$ cat src/rtl/pmod_loop_tester.sv
// pmod_loop_tester: drives a chosen set of 8-bit patterns onto the pmod
// output bank, waits for the loopback cable to settle, then compares the
// synchronised return data against what was sent. It reports pass/fail,
// a mismatch count and the first pattern that came back wrong.

module pmod_loop_tester #(
    parameter int SETTLE_CYCLES = 16
) (
    input  logic        clk,
    input  logic        reset,
    input  logic        start,
    input  logic [1:0]  mode,
    input  logic [7:0]  rx_data,
    output logic [7:0]  tx_data,
    output logic        busy,
    output logic        done,
    output logic        pass,
    output logic [15:0] err_count,
    output logic [7:0]  first_fail
);

    // The settle counter only ever holds SETTLE_CYCLES-1 down to 0.
    // SETTLE_CYCLES must be at least 3 so the two-flop synchronizer has
    // flushed the previous pattern before the compare.
    localparam int CNT_W = (SETTLE_CYCLES > 2) ? $clog2(SETTLE_CYCLES) : 2;

    localparam logic [2:0] ST_IDLE   = 3'd0;
    localparam logic [2:0] ST_DRIVE  = 3'd1;
    localparam logic [2:0] ST_SETTLE = 3'd2;
    localparam logic [2:0] ST_CHECK  = 3'd3;
    localparam logic [2:0] ST_DONE   = 3'd4;

    localparam logic [1:0] MODE_WALK1 = 2'd0;
    localparam logic [1:0] MODE_WALK0 = 2'd1;
    localparam logic [1:0] MODE_COUNT = 2'd2;
    localparam logic [1:0] MODE_ALT   = 2'd3;

    logic [2:0]       state;
    logic [1:0]       mode_q;
    logic [8:0]       idx;
    logic [CNT_W-1:0] settle_cnt;
    logic [7:0]       rx_meta;
    logic [7:0]       rx_sync;
    logic [7:0]       pattern_cur;
    logic [8:0]       last_idx;
    logic             mismatch;
    logic [15:0]      err_next;

    // Two-flop synchronizer: the looped-back pins are asynchronous to clk,
    // so the comparator only ever looks at rx_sync.
    always_ff @(posedge clk) begin
        if (reset) begin
            rx_meta <= 8'h00;
            rx_sync <= 8'h00;
        end else begin
            rx_meta <= rx_data;
            rx_sync <= rx_meta;
        end
    end

    // Pattern generator: the byte to drive for index idx in the latched mode.
    always_comb begin
        pattern_cur = 8'h00;
        case (mode_q)
            MODE_WALK1: pattern_cur = 8'h01 << idx[2:0];
            MODE_WALK0: pattern_cur = ~(8'h01 << idx[2:0]);
            MODE_COUNT: pattern_cur = idx[7:0];
            MODE_ALT:   pattern_cur = idx[0] ? 8'hAA : 8'h55;
            default:    pattern_cur = 8'h00;
        endcase
    end

    // Index of the final pattern of each set (pattern count minus one).
    always_comb begin
        last_idx = 9'd0;
        case (mode_q)
            MODE_WALK1: last_idx = 9'd7;
            MODE_WALK0: last_idx = 9'd7;
            MODE_COUNT: last_idx = 9'd255;
            MODE_ALT:   last_idx = 9'd1;
            default:    last_idx = 9'd0;
        endcase
    end

    // Compare result and the error count it would produce; pass is taken
    // from err_next so the final pattern's result is included.
    always_comb begin
        mismatch = (rx_sync != tx_data);
        err_next = mismatch ? (err_count + 16'd1) : err_count;
    end

    // done is asserted for exactly the single cycle spent in DONE.
    assign done = (state == ST_DONE);

    // Main sequencer: IDLE -> (DRIVE -> SETTLE -> CHECK) per pattern -> DONE.
    // busy drops and pass is updated on entry to DONE so both are already
    // valid while the done pulse is high.
    always_ff @(posedge clk) begin
        if (reset) begin
            state      <= ST_IDLE;
            mode_q     <= 2'd0;
            idx        <= 9'd0;
            settle_cnt <= '0;
            tx_data    <= 8'h00;
            busy       <= 1'b0;
            pass       <= 1'b0;
            err_count  <= 16'd0;
            first_fail <= 8'h00;
        end else begin
            case (state)
                ST_IDLE: begin
                    if (start) begin
                        mode_q     <= mode;
                        err_count  <= 16'd0;
                        first_fail <= 8'h00;
                        pass       <= 1'b0;
                        idx        <= 9'd0;
                        busy       <= 1'b1;
                        state      <= ST_DRIVE;
                    end
                end
                ST_DRIVE: begin
                    tx_data    <= pattern_cur;
                    settle_cnt <= CNT_W'(SETTLE_CYCLES - 1);
                    state      <= ST_SETTLE;
                end
                ST_SETTLE: begin
                    if (settle_cnt == '0) begin
                        state <= ST_CHECK;
                    end else begin
                        settle_cnt <= settle_cnt - CNT_W'(1);
                    end
                end
                ST_CHECK: begin
                    if (mismatch) begin
                        err_count <= err_next;
                        if (err_count == 16'd0) begin
                            first_fail <= tx_data;
                        end
                    end
                    if (idx == last_idx) begin
                        busy  <= 1'b0;
                        pass  <= (err_next == 16'd0);
                        state <= ST_DONE;
                    end else begin
                        idx   <= idx + 9'd1;
                        state <= ST_DRIVE;
                    end
                end
                ST_DONE: begin
                    state <= ST_IDLE;
                end
                default: begin
                    state <= ST_IDLE;
                end
            endcase
        end
    end

endmodule

$ cat config.mk
export PLATFORM = asap7
export DESIGN_NAME = pmod_loop_tester
export DESIGN_NICKNAME = d
export VERILOG_FILES = /design/src/rtl/pmod_loop_tester.sv
export SDC_FILE = /design/constraint.sdc
export NUM_CORES = 1
export LEC_CHECK = 0
export BUFFER_PORTS_ARGS = -buffer_cell BUFx4_ASAP7_75t_R
export CAP_MARGIN = 5
export CORE_UTILIZATION = 40
export CORNER = TC
export CTS_CLUSTER_SIZE = 16
export DETAILED_ROUTE_END_ITERATION = 10
export GPL_TIMING_DRIVEN = 0
export SYNTH_ARGS = -nofsm -noshare
export SYNTH_HDL_FRONTEND = slang
export SYNTH_SLANG_ARGS = --single-unit
$ cat constraint.sdc
# times in ps, capacitances in fF
create_clock -name clk -period 290 [get_ports clk]
set_input_delay 43.5 -clock clk [delete_from_list [all_inputs] [get_ports clk]]
set_output_delay 43.5 -clock clk [all_outputs]
set_load 2 [all_outputs]
==> results.yml <==
run_status:
  outcome: "complete, but fails checks"
  violations: "setup timing"
timing:
  min_period_over_period: 1.10
  hold_viol: 0
  tns_ps: -276
  worst_pin_slew_ps: 71.7
  fmaxAchievable_mhz: 3140
  maxSlewHeadroom: 0.776
  finalSetupViolCount: 26
  rsz0062_at_grt: "yes"
  finalClockSkew_ps: 4.10
  final_max_slew_viol_count: 0
  whs_ps: 14.6
  min_period_ps: 318
  fin_ws_ps: -28.5
logic_synthesis:
  synthTopCellsByArea: "DFFHQNx1, OR3x1, AND2x2, XNOR2x2, NOR2x1"
  ys.flop_type: "DFFHQNx1"
  ys_ff_latch: 68
  synth_fp_nets: 452
  yosysTopAreaCell: "DFFHQNx1"
  yosysMostFrequentCell: "DFFHQNx1"
  synth.avg_cell_area_um2: 0.125
  ys_types: 36
  syn_inst: 439
  syn-cell-area_um2: 55.0
  yosys_warnings: 1
  async_flop_share: 0
  synthTopCellsByCount: "DFFHQNx1, INVx1, OR3x1, AND2x2, NOR2x1"
  synth_top_area_frac: 0.360
  seq_area_frac_synth: 0.360
clock_tree:
  cts.htree.levels: 3
  clock-sinks: 68
  numCtsBuffers: 9
  clockBufferDepth: 2
  clk-insertion-delay-late_ps: 65
  root_buffer: "BUFx4"
  cts_tree: "built"
  clk_pin_slew_ps: 25
setup_path:
  crit_path_start_kind: "register"
  cp-end-kind: "register"
  crit_path_max_fanout: 5
  crit_top_cell: "OR5x1"
  path_cells: "OR3x1 > OR4x2 > OR2x2 > OR5x1 > OA21x2 > OR5x1 > OAI21x1"
  max_stage_delay_ps: 64
  path_delay_family: "simple AND/OR/NAND/NOR gates"
  crit_path_top_delay_cell: "DFFHQNx2"
  critPathKind: "register to register"
  worst_ep_arrival_time_ps: 370
  cp_num_buf_inv: 0
  required_ps: 341
power:
  power_mw: 0.691
  p_leak_nw: 77.0
  powerDensity_nw_per_um2: 9820
  ir_worst_vdd_mv: 3.41
finish:
  diodes: 0
  final_core_util: 0.520
  final_nets: 560
  multiInputGateArea_um2: 31.0
  n_fill_cell: 725
  syn2layout_area_growth_pct: 27.8
  register_area_um2: 19.9
  drive_gt1_frac: 0.461
run:
  maxCapViolCount: 0
route:
  drcViolationCount: 0
  drt_wl_total_um: 1230
  wl_per_cell_um: 1.92
  wl_m3_um: 595
  drt_iter0_drc: 88
  antenna_left: 0
  num_vias: 4261
  dr.pass1.iters: 3
  m4_length_um: 85
  wl_m2_um: 509
  via_per_inst: 6.69
global_route:
  grt_overflow: 0
  grt_pass1_vias: 4018
  grt_max_degree: 13
  grt_pass1_wl_um: 1950
  track_usage: 0.0809
floorplan:
  num_rows: 43
  die_h_um: 13.7
  dieArea_um2: 189
  die_w_um: 13.7
  initial_core_util: 0.406
  ios: 48
  core_um2: 135
placed_design:
  port_buffers: 46
  place_congestion: 0.525
  dp_hpwl_um: 836
  pre_cts_slack_ps: -56.8
min_path:
  min_path_type: "input pin to register"
-- area by class of cell --
cell class / count / share of cell area
inverter: 54 / 0.0352
clock buffer: 11 / 0.0222
buffer: 27 / 0.0373
multi-input combinational: 288 / 0.441
sequential: 68 / 0.282
timing repair buffer: 99 / 0.142
clock inverter: 4 / 0.00497
tap: 86 / 0.0356
-- registers in the layout, indices dropped and copies added, names as in the netlist --
signal      flops
busy            1
err_count      16
first_fail      8
idx             9
mode_q          2
pass            1
rx_meta         8
rx_sync         8
settle_cnt      4
state           3
tx_data         8
-- worst reg2reg max path, stage delays in order (launching register included) --
cell      delay (ps)
DFFHQNx2          64
OR3x1             35
OR4x2             54
OR2x2             31
OR5x1             47
OA21x2            19
OR5x1             41
OAI21x1           15
-- cells by family after synthesis --
kind of cell    synth area share
flops                      0.360
buf+inv                   0.0866
compound gates             0.225
xor+xnor                  0.0525
simple gates               0.275
-- repair_timing --
action / in CTS / in global routing
hold buffers: 0 / 8
endpoints found under the setup margin: 34 / 30
gates cloned: 1 / 0
pin swaps: 26 / 17
setup buffers: 35 / 9
resized for setup: 21 / 8
hold endpoints to repair: 0 / 8
-- report_power, final --
group | leakage [nW] | switching, mW | internal [mW]
clock network | 2.51 | 0.110 | 0.111
logic | 59.2 | 0.0799 | 0.0862
registers | 15.3 | 0.00985 | 0.293
total | 77.0 | 0.200 | 0.491
-- cells in the final DEF (no fill, tap or decap), types with 23 or more instances in the layout --
master and count:
BUFx2 26, AND2x2 26, DFFHQNx1 65, OR3x1 31, BUFx3 40, NOR2x1 24
AO21x1 23, BUFx4 55, INVx1 50
-- per-stage QoR --
step | cell area [µm²] | std cells
2_1_floorplan | 55.4 | 439
3_3_place_gp | 62.7 | 571
3_5_place_dp | 62.7 | 571
4_1_cts | 68.5 | 621
5_1_grt | 70.4 | 637
6_report | 70.4 | 637
-- routing by layer --
metal / part of all wire / track usage
M3: 0.49 / 0.157
M5: 0.029 / 0.0295
M7: 0 / 0
M6: 0 / 0
M2: 0.42 / 0.186
M4: 0.069 / 0.0227
-- final timing paths --
check	slack, ps	cells past startpoint	startpoint	endpoint
min reg2reg	44	1	rx_meta[6]	rx_sync[6]
max	-28	7	err_count[5]	pass
max reg2reg	-28	7	err_count[5]	pass
min	15	3	reset	pass
Power figures use the tool's default switching activity.
